`config.mk`:
```
export PLATFORM = ihp-sg13g2
export DESIGN_NAME = cdb_arbiter
export DESIGN_NICKNAME = d
export VERILOG_FILES = /design/src/rtl/cdb_arbiter.sv
export SDC_FILE = /design/constraint.sdc
export NUM_CORES = 1
export LEC_CHECK = 0
export ABC_CLOCK_PERIOD_IN_PS = 1000
export BUFFER_PORTS_ARGS = -buffer_cell sg13g2_buf_2
export CAP_MARGIN = 10
export CORE_MARGIN = 30
export CORE_UTILIZATION = 40
export DETAILED_ROUTE_END_ITERATION = 16
export PLACE_DENSITY = 0.76
export SLEW_MARGIN = 20
export SYNTH_ARGS = -nofsm -noshare
export SYNTH_HDL_FRONTEND = slang
export SYNTH_SLANG_ARGS = --single-unit
```
`constraint.sdc`:
```
create_clock -name clk -period 1 [get_ports clk]
set_input_delay 0.05 -clock clk [delete_from_list [all_inputs] [get_ports clk]]
set_output_delay 0.05 -clock clk [all_outputs]
set_load 0.02 [all_outputs]
```
`src/rtl/cdb_arbiter.sv`:
```
// rtl/cdb_arbiter.sv - round-robin common data bus arbiter (optional perf counters via CDB_PERF_EN)
module cdb_arbiter #(
  parameter int N_REQ  = 3,
  parameter int TAG_W  = 4,
  parameter int DATA_W = 32,
  parameter int CNT_W  = 16
) (
  input  logic                      clk,
  input  logic                      rst,
  input  logic                      flush,
  input  logic [N_REQ-1:0]          req_valid,
  input  logic [N_REQ*TAG_W-1:0]    req_tag,
  input  logic [N_REQ*DATA_W-1:0]   req_value,
  output logic [N_REQ-1:0]          req_ready,
  output logic                      cdb_valid,
  output logic [TAG_W-1:0]          cdb_tag,
  output logic [DATA_W-1:0]         cdb_value
`ifdef CDB_PERF_EN
  ,
  output logic [N_REQ*CNT_W-1:0]    stall_cnt
`endif
);

  localparam int PTR_W = $clog2(N_REQ);

  logic [PTR_W-1:0]  rr_ptr_q, rr_ptr_d;
  logic [PTR_W-1:0]  winner;
  logic [PTR_W:0]    probe;
  logic              grant_any;
  logic [N_REQ-1:0]  grant;
  logic [TAG_W-1:0]  win_tag;
  logic [DATA_W-1:0] win_value;

  logic              cdb_valid_q, cdb_valid_d;
  logic [TAG_W-1:0]  cdb_tag_q, cdb_tag_d;
  logic [DATA_W-1:0] cdb_value_q, cdb_value_d;

  // Round-robin search starting at rr_ptr; reset and flush both suppress any grant.
  always_comb begin
    grant     = '0;
    grant_any = 1'b0;
    winner    = '0;
    probe     = '0;
    if (rst && !flush) begin
      for (int k = 0; k < N_REQ; k++) begin
        probe = {1'b0, rr_ptr_q} + (PTR_W+1)'(k);
        if (probe >= (PTR_W+1)'(N_REQ)) probe = probe - (PTR_W+1)'(N_REQ);
        if (!grant_any && req_valid[probe[PTR_W-1:0]]) begin
          grant_any = 1'b1;
          winner    = probe[PTR_W-1:0];
        end
      end
      if (grant_any) grant[winner] = 1'b1;
    end
  end

  assign req_ready = grant;

  // Select the granted source's tag and value from the packed request buses.
  always_comb begin
    win_tag   = '0;
    win_value = '0;
    for (int i = 0; i < N_REQ; i++) begin
      if (grant[i]) begin
        win_tag   = req_tag[i*TAG_W +: TAG_W];
        win_value = req_value[i*DATA_W +: DATA_W];
      end
    end
  end

  // Next pointer and broadcast; tag 0 is consumed but never broadcast, payload holds when idle.
  always_comb begin
    rr_ptr_d    = rr_ptr_q;
    cdb_tag_d   = cdb_tag_q;
    cdb_value_d = cdb_value_q;
    cdb_valid_d = grant_any && (win_tag != '0);
    if (grant_any) begin
      rr_ptr_d    = (winner == PTR_W'(N_REQ-1)) ? '0 : winner + PTR_W'(1);
      cdb_tag_d   = win_tag;
      cdb_value_d = win_value;
    end
  end

  // State register; reset has priority over flush and discards any in-flight grant.
  always_ff @(posedge clk) begin
    if (!rst) begin
      rr_ptr_q    <= '0;
      cdb_valid_q <= 1'b0;
      cdb_tag_q   <= '0;
      cdb_value_q <= '0;
    end else begin
      rr_ptr_q    <= rr_ptr_d;
      cdb_valid_q <= cdb_valid_d;
      cdb_tag_q   <= cdb_tag_d;
      cdb_value_q <= cdb_value_d;
    end
  end

  assign cdb_valid = cdb_valid_q;
  assign cdb_tag   = cdb_tag_q;
  assign cdb_value = cdb_value_q;

`ifdef CDB_PERF_EN
  logic [CNT_W-1:0] stall_q [N_REQ];

  for (genvar g = 0; g < N_REQ; g++) begin : g_perf
    // Saturating count of cycles this source waited while the bus was not flushed.
    always_ff @(posedge clk) begin
      if (!rst) begin
        stall_q[g] <= '0;
      end else if (req_valid[g] && !grant[g] && !flush && (stall_q[g] != '1)) begin
        stall_q[g] <= stall_q[g] + CNT_W'(1);
      end
    end
    assign stall_cnt[g*CNT_W +: CNT_W] = stall_q[g];
  end
`endif

endmodule

```
`ihp-sg13g2_excerpts/config.mk`:
```
# From ihp-sg13g2/config.mk (excerpt)
# A value set with ?= is a default, which the design's own settings replace.
export DONT_USE_CELLS += \
sg13g2_lgcp_1 \
sg13g2_sighold \
sg13g2_slgcp_1 \
sg13g2_dfrbp_2
export IO_PLACER_V ?= Metal2
export IO_PLACER_H ?= Metal3
export CORE_MARGIN ?= 17.5
export PLACE_DENSITY ?= 0.65
export MIN_ROUTING_LAYER    ?= Metal2
export MAX_ROUTING_LAYER    ?= Metal5
```
`ihp-sg13g2_excerpts/tech.lef`:
```
# From ihp-sg13g2/lef/sg13g2_tech.lef (excerpt)
LAYER Metal2
  TYPE ROUTING ;
  DIRECTION VERTICAL ;
  PITCH 0.48 ;
  WIDTH 0.20 ;
END Metal2
LAYER Metal3
  TYPE ROUTING ;
  DIRECTION HORIZONTAL ;
  PITCH 0.42 ;
  WIDTH 0.20 ;
END Metal3
LAYER Metal4
  TYPE ROUTING ;
  DIRECTION VERTICAL ;
  PITCH 0.48 ;
  WIDTH 0.20 ;
END Metal4
LAYER Metal5
  TYPE ROUTING ;
  DIRECTION HORIZONTAL ;
  PITCH 0.42 ;
  WIDTH 0.20 ;
END Metal5
# From ihp-sg13g2/lef/sg13g2_stdcell.lef (excerpt)
SITE CoreSite
  CLASS CORE ;
  SIZE 0.48 BY 3.78 ;
END CoreSite
```
`ihp-sg13g2_excerpts/setRC.tcl`:
```
# From ihp-sg13g2/setRC.tcl (excerpt)
# kohm/um and pF/um, for estimates until the routed wires are extracted.
set_layer_rc -layer Metal2 -resistance 2.53519E-03 -capacitance 1.69121E-04
set_layer_rc -layer Metal3 -resistance 1.54329E-03 -capacitance 1.82832E-04
set_layer_rc -layer Metal4 -resistance 6.31424E-04 -capacitance 1.66454E-04
set_layer_rc -layer Metal5 -resistance 6.84051E-04 -capacitance 8.57431E-05
set_wire_rc -signal -resistance 2.07259E-03 -capacitance 1.73072E-04
set_wire_rc -clock -resistance 2.48603E-03 -capacitance 1.44812E-04
```
`ihp-sg13g2_excerpts/cells.lib`:
```
/* An excerpt, not the whole library; the values are those that the flow read. It holds, for a
   selection of cell families, the type with the most total area after synthesis of run 1. It also
   covers part of the worst setup path after synthesis of run 1. Some of that path's arcs have their
   delay table, in full. Everything else is left out. */
/* ihp-sg13g2/lib/sg13g2_stdcell_typ_1p20V_25C.lib */
library (sg13g2_stdcell_typ_1p20V_25C) {
  delay_model : table_lookup;
  capacitive_load_unit (1,pf);
  leakage_power_unit : "1pW";
  time_unit : "1ns";
  voltage_unit : "1V";
  nom_temperature : 25;
  nom_voltage : 1.2;
  operating_conditions (sg13g2_stdcell_typ_1p20V_25C) {
    process : 1;
    temperature : 25;
    voltage : 1.2;
  }
  lu_table_template (TIMING_DELAY_7x7ds1) {
    variable_1 : input_net_transition;
    variable_2 : total_output_net_capacitance;
  }
  cell (sg13g2_and3_1) {
    area : 12.7008;
    cell_leakage_power : 146.662;
    pin (X) {
      direction : "output";
      function : "(A*B*C)";
    }
    pin (A) {
      direction : "input";
      capacitance : 0.00253572;
    }
    pin (B) {
      direction : "input";
      capacitance : 0.00251441;
    }
    pin (C) {
      direction : "input";
      capacitance : 0.00252248;
    }
  }
  cell (sg13g2_buf_2) {
    area : 9.072;
    pin (X) {
      direction : "output";
      function : "A";
      timing () {
        related_pin : "A";
        timing_sense : positive_unate;
        timing_type : combinational;
        cell_rise (TIMING_DELAY_7x7ds1) {
          index_1 ("0.0186, 0.0966, 0.174, 0.3294, 0.6408, 1.263, 2.5074");
          index_2 ("0.001, 0.0468, 0.078, 0.1296, 0.216, 0.36, 0.6");
          values ( \
            "0.0560683, 0.126202, 0.169967, 0.241918, 0.362315, 0.562233, 0.895548", \
            "0.0935084, 0.164723, 0.20844, 0.280341, 0.400506, 0.601202, 0.934418", \
            "0.117733, 0.190429, 0.234213, 0.306203, 0.42641, 0.626761, 0.960431", \
            "0.152792, 0.229717, 0.272788, 0.344359, 0.46425, 0.664215, 0.997503", \
            "0.200937, 0.287749, 0.330368, 0.401223, 0.520785, 0.719891, 1.05289", \
            "0.26609, 0.368462, 0.411913, 0.48229, 0.601108, 0.800279, 1.13212", \
            "0.354724, 0.48041, 0.528316, 0.600564, 0.719995, 0.917843, 1.24889" \
          );
        }
      }
    }
    pin (A) {
      direction : "input";
      capacitance : 0.00261926;
    }
  }
  cell (sg13g2_dfrbpq_1) {
    area : 48.9888;
    cell_leakage_power : 510.516;
    pin (Q) {
      direction : "output";
      function : "IQ";
      timing () {
        related_pin : "CLK";
        timing_sense : non_unate;
        timing_type : rising_edge;
        cell_rise (TIMING_DELAY_7x7ds1) {
          index_1 ("0.0186, 0.0966, 0.174, 0.3294, 0.6408, 1.263, 2.5074");
          index_2 ("0.001, 0.0234, 0.039, 0.0648, 0.108, 0.18, 0.3");
          values ( \
            "0.156312, 0.221556, 0.264872, 0.336742, 0.456284, 0.655461, 0.98727", \
            "0.193883, 0.259702, 0.303134, 0.374646, 0.494267, 0.693571, 1.02603", \
            "0.219552, 0.28525, 0.328671, 0.400172, 0.519756, 0.718981, 1.05283", \
            "0.258003, 0.323679, 0.367198, 0.438686, 0.558207, 0.75734, 1.0894", \
            "0.313349, 0.378983, 0.422406, 0.494019, 0.613563, 0.812697, 1.14462", \
            "0.389671, 0.455303, 0.498808, 0.570266, 0.689911, 0.889149, 1.22102", \
            "0.492522, 0.55849, 0.601935, 0.673454, 0.793027, 0.992345, 1.32417" \
          );
        }
      }
    }
    pin (CLK) {
      direction : "input";
      capacitance : 0.00276968;
    }
    pin (D) {
      direction : "input";
      capacitance : 0.00141962;
    }
    pin (RESET_B) {
      direction : "input";
      capacitance : 0.00508666;
    }
    ff (IQ,IQN) {
      clear : "RESET_B'";
      clocked_on : "CLK";
      next_state : "D";
    }
  }
  cell (sg13g2_nand4_1) {
    area : 10.8864;
    cell_leakage_power : 91.5718;
    pin (Y) {
      direction : "output";
      function : "!(A*B*C*D)";
    }
    pin (A) {
      direction : "input";
      capacitance : 0.00287103;
    }
    pin (B) {
      direction : "input";
      capacitance : 0.00301034;
    }
    pin (C) {
      direction : "input";
      capacitance : 0.00302907;
    }
    pin (D) {
      direction : "input";
      capacitance : 0.00299934;
    }
  }
  cell (sg13g2_nor3_1) {
    area : 9.072;
    pin (Y) {
      direction : "output";
      function : "!(A+B+C)";
      timing () {
        related_pin : "C";
        timing_sense : negative_unate;
        timing_type : combinational;
        cell_rise (TIMING_DELAY_7x7ds1) {
          index_1 ("0.0186, 0.0966, 0.174, 0.3294, 0.6408, 1.263, 2.5074");
          index_2 ("0.001, 0.0234, 0.039, 0.0648, 0.108, 0.18, 0.3");
          values ( \
            "0.05497, 0.255903, 0.392517, 0.618077, 0.995398, 1.62475, 2.67217", \
            "0.079928, 0.28532, 0.42247, 0.648649, 1.02742, 1.6559, 2.70405", \
            "0.0963977, 0.315647, 0.452484, 0.678887, 1.0568, 1.68655, 2.73439", \
            "0.11943, 0.375461, 0.516709, 0.74326, 1.12112, 1.75048, 2.79877", \
            "0.152682, 0.473243, 0.633798, 0.873176, 1.25466, 1.88333, 2.93113", \
            "0.200094, 0.611651, 0.809913, 1.09075, 1.50509, 2.14683, 3.19143", \
            "0.268871, 0.802406, 1.05985, 1.41127, 1.91209, 2.6306, 3.7215" \
          );
        }
      }
    }
    pin (A) {
      direction : "input";
      capacitance : 0.00301098;
    }
    pin (B) {
      direction : "input";
      capacitance : 0.00302226;
    }
    pin (C) {
      direction : "input";
      capacitance : 0.00289876;
    }
  }
}
```
== Use of the excerpt's cells after synthesis of run 1 ==
Cells by type
  dfrbpq_1: number 39, area 1910.6 sq um
  nand4_1: number 73, area 794.7 sq um
  and3_1: number 37, area 469.9 sq um
  buf_2: number 16, area 145.2 sq um
  nor3_1: number 2, area 18.1 sq um
  other types (20): number 167, area 1431.6 sq um
  total: number 334, area 4770.1 sq um

== Slew, load and delay along the worst setup path after synthesis of run 1 ==
OpenSTA, ideal clock, no wires.
Start of the path
  kind: register -> output
  clock arrival at the launching flip-flop: 0.0000 ns
Arcs
  dfrbpq_1: timing arc CLK to Q, edge in and out rise to rise, input transition 0.0000 ns, fanout 7, load 0.0192 pF, arc delay 0.2003 ns, output arrival 0.2003 ns
  inv_1: timing arc A to Y, edge in and out rise to fall, input transition 0.0871 ns, fanout 2, load 0.0059 pF, arc delay 0.0536 ns, output arrival 0.2539 ns
  nor2_1: timing arc B to Y, edge in and out fall to rise, input transition 0.0372 ns, fanout 2, load 0.0046 pF, arc delay 0.0626 ns, output arrival 0.3165 ns
  buf_1: timing arc A to X, edge in and out rise to rise, input transition 0.0596 ns, fanout 10, load 0.0330 pF, arc delay 0.1601 ns, output arrival 0.4766 ns
  buf_2: timing arc A to X, edge in and out rise to rise, input transition 0.1427 ns, fanout 10, load 0.0342 pF, arc delay 0.1602 ns, output arrival 0.6368 ns
  nor2_1: timing arc A to Y, edge in and out rise to fall, input transition 0.0820 ns, fanout 1, load 0.0028 pF, arc delay 0.0520 ns, output arrival 0.6888 ns
  nor3_1: timing arc C to Y, edge in and out fall to rise, input transition 0.0323 ns, fanout 1, load 0.0200 pF, arc delay 0.2304 ns, output arrival 0.9193 ns
At the end point
  arrival: 0.9193 ns
  data required time: 0.9500 ns
  setup slack: 0.0307 ns

==> impl_metrics.csv, run 1 <==
group,metric,value,unit
outcome,status,"complete, but fails checks",
outcome,violations,"setup timing",
timing,fin_ws,-0.115,ns
critical_path,timing.rr.end,"cdb_valid",
timing,setup_tns,-2.43,ns
cells_and_area,fin_nets,695,
logic_synthesis,ys_top_cells_by_area,"dfrbpq_1, nand4_1, nand2_1",
logic_synthesis,yosys.area.top_type,"dfrbpq_1",
power_and_ir_drop,power,3.89,mW
timing,post-route-min-period,1.11,ns
clock_network,clkLatencyLatePin,0.23,ns
drt,drcViolationCount,0,
timing,setup_viol,37,
place,port_buffers,153,
critical_path,crit_chain,"buf_2 > and2_1 > nor2_2 > buf_8 > buf_16 > and3_1 > buf_8",
logic_synthesis,syn_area_per_cell,14.3,um2
logic_synthesis,syn_area,4770,um2
global_route,antenna_found_initial,0,
critical_path,ff2ff_setup_slack,-0.10,ns
floorplan,n_tap_cell,0,
cells_and_area,insertedDiodeCount,0,
critical_path,cpPeakStageDelay,0.20,ns
critical_path,cp-start-kind,"register",
drt,drtIter0Drc,206,
drt,drtPass1Iterations,5,
timing,tightest_slew,0.178,ns
floorplan,core_area,11500,um2
critical_path,worstSetupStartpoint,"rr_ptr_q[1]",
logic_synthesis,yosysSeqAreaShare,40.1,%
logic_synthesis,ys.warnings.count,1,
critical_path,worstReg2RegStart,"rr_ptr_q[1]",
timing,slew_headroom,92.9,%
drt,vias_per_cell,5.77,
clock_network,cts_htree_levels,3,
timing,rsz0062_at_grt,"true",
floorplan,die_y,169,um
clock_network,clockBufferDepth,2,
logic_synthesis,synth_top_area_share,40.1,%
clock_network,cts_tree,"built",
place,place_congestion,0.585,
critical_path,crit_required,0.95,ns
critical_path,critPathMaxFanout,5,
critical_path,crit_arrival,1.06,ns
timing,slew_viol_final,0,
critical_path,r2r_cells,9,
timing,drv_fanout,0,
timing,hold_ws,0.0189,ns
global_route,grt_pass1_wl,24000,um
drt,wire_per_inst,30.2,um
power_and_ir_drop,ir_drop,0.0124,V
timing,clock.fmax,897,MHz
floorplan,dieArea,28600,um2
floorplan,io_pins,154,
global_route,grt_pass1_vias,3346,
clock_network,cts_buffers,9,
critical_path,crit_top_cell,"buf_8",
place,dp_hpwl,14100,um
power_and_ir_drop,static-leakage-power,314,nW
hold_path,min_path_type,"in2reg",
critical_path,endpoint,"req_ready[1]",
drt,postRouteAntennaNets,0,
clock_network,cts_root_buf,"buf_4",
global_route,grt-ovfl-total,0,
critical_path,worstSetupPathType,"reg2out",
cells_and_area,drive_gt1_share,37.2,%
power_and_ir_drop,power_density,522,nW/um2
timing,fin_worst_skew,0.00395,ns
timing,finalHoldViolations,0,
floorplan,rows,28,
cells_and_area,area_delta_synth_final,56.3,%
cells_and_area,final_util,64.6,%
global_route,grtUsageTotal,7.71,%
floorplan,floorplan.initialDensity,41.4,%
run,drv_cap,0,
critical_path,crit_slowest_cell,"dfrbpq_2",
clock_network,clkTransAtPathRegs,0.04,ns
drt,vias,3345,
floorplan,die_w,169,um
critical_path,crit_path_end_kind,"output pin",
logic_synthesis,syn-instance-count,334,
clock_network,clock-sinks,39,
logic_synthesis,synth_seq_cells,39,
drt,wl,17500,um
global_route,grt_max_degree,9,
timing,fin_crit_sh,111,%
logic_synthesis,ys_types,25,
repair_timing:
action | in CTS | in global routing
resized for setup | 24 | 33
setup endpoints to repair | 38 | 40
endpoints found under the hold margin | 0 | 2
setup buffers | 11 | 6
hold buffers | 0 | 2
pin swaps | 5 | 33
kinds of logic (layout without fill, tap and decap cells):
group                  Yosys count  after routing  synth area share (%)
AOI/OAI and AO/OA               46             46                  8.98
buffers and inverters           43            251                  8.79
DFF                             39             39                  40.1
other                            1             39                 0.152
and+or+nand+nor                205            205                  42.0
worst min path at each step:
stage                              from  slack (ns)            end  cells past startpoint
final                      req_value[1]        0.02   cdb_value[1]                      3
after global placement     req_value[1]        0.24   cdb_value[1]                      3
after floorplan                     rst        0.16    rr_ptr_q[1]                      2
after detailed placement   req_value[3]        0.25   cdb_value[3]                      3
after global routing      req_value[28]      -0.003  cdb_value[28]                      3
after CTS                  req_value[3]       0.008   cdb_value[3]                      3
metal layers:
layer	part of all wire (%)	wire (um)	track usage [%]	up-vias
Metal4	5.0	882	0.485	0
Metal2	52	9130	19.2	1505
Metal1	-	-	-	1706
Metal5	0	0	0	-
Metal3	43	7480	11.9	134
layout make-up:
type / instances / area [um2]
clock inverter: 1 / 5.44
sequential: 39 / 1910
fill: 599 / 4080
tie: 39 / 283
timing repair buffer: 235 / 2620
clock buffer: 9 / 131
multi-input combinational: 251 / 2460
inverter: 6 / 34.5
placed cells by master, fill, tap and decap left out, types with 3 or more instances in the layout:
| cell | count |
|---|---|
| and3_1 | 37 |
| buf_1 | 37 |
| buf_16 | 5 |
| tiehi | 39 |
| o21ai_1 | 39 |
| nand2_1 | 69 |
| dfrbpq_1 | 37 |
| buf_8 | 23 |
| buf_4 | 14 |
| inv_1 | 6 |
| nand2_2 | 3 |
| nand2b_1 | 3 |
| buf_2 | 163 |
| nand4_1 | 73 |
| a21oi_1 | 4 |
| nor2_1 | 3 |
| nor4_1 | 3 |
power breakdown:
group / switching (mW) / internal, mW / total (mW)
Combinational: 0.430 / 0.435 / 0.865
Clock: 0.382 / 0.333 / 0.716
Sequential: 0.0394 / 2.27 / 2.31
cell usage after synthesis:
cell type and count:
buf_1 15, nand3_1 2, or2_1 1, o21ai_1 39
and2_1 2, inv_1 6, dfrbpq_1 39, or4_1 1
and3_1 37, or3_1 1, buf_4 1, nor3_1 2
a221oi_1 1, tiehi 1, nor2b_1 2, nand2_1 72
a21oi_1 5, nand2b_1 3, nor4_1 3, nand3b_1 1
nand4_1 73, buf_8 5, a21oi_2 1, nor2_1 5
buf_2 16
critical path, delay by kind of cell (launching register included):
kind	cells	cell delay (ns)
flip-flops	1	0.20
AND/OR/NAND/NOR	3	0.30
buffers and inverters	4	0.33
through the flow:
| step | setup WS [ns] | instance area [um2] | cells |
|---|---|---|---|
| 2_1_floorplan | 0.0307 | 5050 | 372 |
| 5_1_grt | -0.185 | 7450 | 580 |
| 3_5_place_dp | -0.0718 | 6740 | 552 |
| 6_report | -0.115 | 7450 | 580 |
| 3_3_place_gp | -0.0264 | 6740 | 552 |
| 4_1_cts | -0.113 | 7120 | 573 |
flip-flops by register name (all words and copies together) (netlist names):
| signal | cells |
|---|---|
| rr_ptr_q | 2 |
| cdb_valid | 1 |
| cdb_tag | 4 |
| cdb_value | 32 |
No activity file was read; power rests on OpenSTA's default activity.
==> run 2, diff against run 1 <==
Settings changed: PLACE_DENSITY 0.76 to default, PLACE_DENSITY_LB_ADDON from default to 0.1.
==> impl_metrics.csv, run 2 (synthesis results as in run 1) <==
group,metric,value,unit
outcome,status,"complete, but fails checks",
outcome,violations,"setup timing",
power_and_ir_drop,power_density,510,nW/um2
power_and_ir_drop,p_int,3.10,mW
timing,hold_ws,0.0206,ns
hold_path,min_path_cells,3,
timing,slew_headroom,92.9,%
place,dp_hpwl,14100,um
clock_network,clkTransAtPathRegs,0.05,ns
timing,slew_viol_final,0,
power_and_ir_drop,clkPwrFrac,18.1,%
critical_path,crit_chain,"nand2b_1 > a21oi_2 > buf_2 > nor2_2 > nor3_2 > buf_2",
global_route,antenna_found_initial,0,
floorplan,io_pins,154,
global_route,grt_max_degree,9,
cells_and_area,area_delta_synth_final,63.0,%
power_and_ir_drop,switchingPower,862,uW
clock_network,cts_buffers,9,
drt,drtPass1Iterations,4,
drt,wl_metal3,7660,um
drt,wl_metal2,9160,um
critical_path,crit_arrival,1.02,ns
timing,setup_viol,31,
cells_and_area,final_cell_mix,"buf_2, nand4_1, nand2_1",
drt,postRouteAntennaNets,0,
run,drv_cap,0,
power_and_ir_drop,ir_drop,0.0105,V
timing,tightest_slew,0.178,ns
critical_path,worstSetupPathType,"reg2out",
critical_path,crit_top_cell,"buf_2",
timing,setup_tns,-0.598,ns
power_and_ir_drop,swShare,21.7,%
cells_and_area,insertedDiodeCount,0,
global_route,grt_pass1_wl,24700,um
critical_path,r2r_cells,8,
global_route,grt_pass1_vias,3399,
cells_and_area,fillers,624,
power_and_ir_drop,pwr-share-comb,23.7,%
critical_path,cp-start-kind,"register",
clock_network,clock-sinks,39,
global_route,grt-ovfl-total,0,
cells_and_area,largest_reg_flops,32,
floorplan,dieArea,28600,um2
place,port_buffers,153,
clock_network,cts_htree_levels,3,
floorplan,die_w,169,um
critical_path,cpPeakStageDelay,0.20,ns
place,place_congestion,0.586,
drt,wl_metal4,720,um
critical_path,worstReg2RegStart,"rr_ptr_q[1]",
critical_path,crit_path_end_kind,"output pin",
drt,vias_per_cell,5.67,
cells_and_area,final_area,7770,um2
critical_path,worstSetupStartpoint,"rr_ptr_q[1]",
timing,clock.fmax,938,MHz
clock_network,cts_tree,"built",
timing,fin_worst_skew,0.00566,ns
cells_and_area,fin_nets,710,
power_and_ir_drop,p_seq_share,58.2,%
timing,finalHoldViolations,0,
critical_path,crit_required,0.95,ns
drt,wl,17600,um
hold_path,min_path_type,"in2reg",
floorplan,core_area,11500,um2
clock_network,clockBufferDepth,2,
critical_path,timing.rr.end,"cdb_value[2]",
cells_and_area,layout_commonest_cell,"buf_2",
timing,fin_ws,-0.0655,ns
floorplan,n_tap_cell,0,
power_and_ir_drop,static-leakage-power,293,nW
floorplan,die_y,169,um
power_and_ir_drop,power,3.97,mW
timing,post-route-min-period,1.07,ns
drt,vias,3372,
floorplan,floorplan.initialDensity,41.4,%
hold_path,holdPathEnd,"cdb_value[9]",
critical_path,critPathMaxFanout,5,
drt,drcViolationCount,0,
place,place_area,6840,um2
global_route,grtUsageTotal,7.90,%
timing,drv_fanout,0,
cells_and_area,drive_gt1_share,38.3,%
clock_network,cts_root_buf,"buf_4",
clock_network,clkLatencyLatePin,0.23,ns
timing,rsz0062_at_grt,"true",
critical_path,crit_slowest_cell,"dfrbpq_2",
drt,wire_per_inst,29.5,um
critical_path,ff2ff_setup_slack,-0.05,ns
timing,fin_crit_sh,107,%
floorplan,rows,28,
hold_path,min_from,"req_value[9]",
drt,drtIter0Drc,212,
## run 2: cell count changes in the layout (fill, tap and decap cells not counted)
cell / before / now
inv_1: 6 / 5
buf_1: 37 / 34
buf_8: 23 / 31
dlygate4sd3_1: 2 / 11
buf_4: 14 / 12
nand2_1: 69 / 67
inv_2: 1 / 2
buf_2: 163 / 166
nand2_2: 3 / 5
## run 2: metal layers
metal   global-route usage, %  up-vias  part of all wire (%)
Metal1                      -     1730                     -
Metal2                   19.6     1534                    52
Metal3                   12.6      106                    44
Metal4                      0        2                   4.1
Metal5                      0        -                  0.16
## run 2: metrics by stage
step | setup WS, ns | cells | utilization (%)
after floorplan | 0.0307 | 372 | -
after global placement | -0.0135 | 550 | 59.3
after detailed placement | -0.0672 | 550 | 59.3
after global routing | -0.165 | 595 | 67.4
final | -0.0655 | 595 | 67.4
after CTS | -0.0747 | 578 | 62.9
## run 2: area by class of cell
cell class	instances	area [um2]	area share, %
tie cells	39	283	3.64
clock inverters	1	5.44	0.0700
multi-input cells	251	2470	31.8
inverters	6	36.3	0.467
clock buffers	9	131	1.68
flip-flops and latches	39	1910	24.6
repair buffers	250	2930	37.7
## run 2: how the worst max path moves through the flow
| stage | cells past startpoint | end | slack (ns) |
|---|---|---|---|
| floorplan | 6 | req_ready[2] | 0.03 |
| global placement | 6 | cdb_valid | -0.01 |
| detailed placement | 6 | cdb_value[31] | -0.07 |
| CTS | 5 | req_ready[1] | -0.07 |
| global route | 6 | req_ready[2] | -0.17 |
| finish | 6 | req_ready[2] | -0.07 |
## run 2: power groups by stage
stage               clock network, mW  logic (mW)  registers (mW)
floorplan                           0       0.270            2.40
global placement                    0       0.765            2.33
detailed placement                  0       0.766            2.33
CTS                             0.744       0.824            2.31
global route                    0.805        1.01            2.32
finish                          0.716       0.941            2.31
## run 2: repair_timing
action,4_1_cts,5_1_grt
resized for setup,24,38
pin swaps,11,52
setup buffers,19,8
setup endpoints to repair,36,40
hold buffers,0,11
hold endpoints to repair,0,11
## run 2: critical path, delay by kind of cell, from the launching register on
kind                   cells  cell delay [ns]
AND/OR/NAND/NOR            3             0.22
AO/OA/AOI/OAI              1             0.12
flip-flops                 1             0.20
buffers and inverters      2             0.24
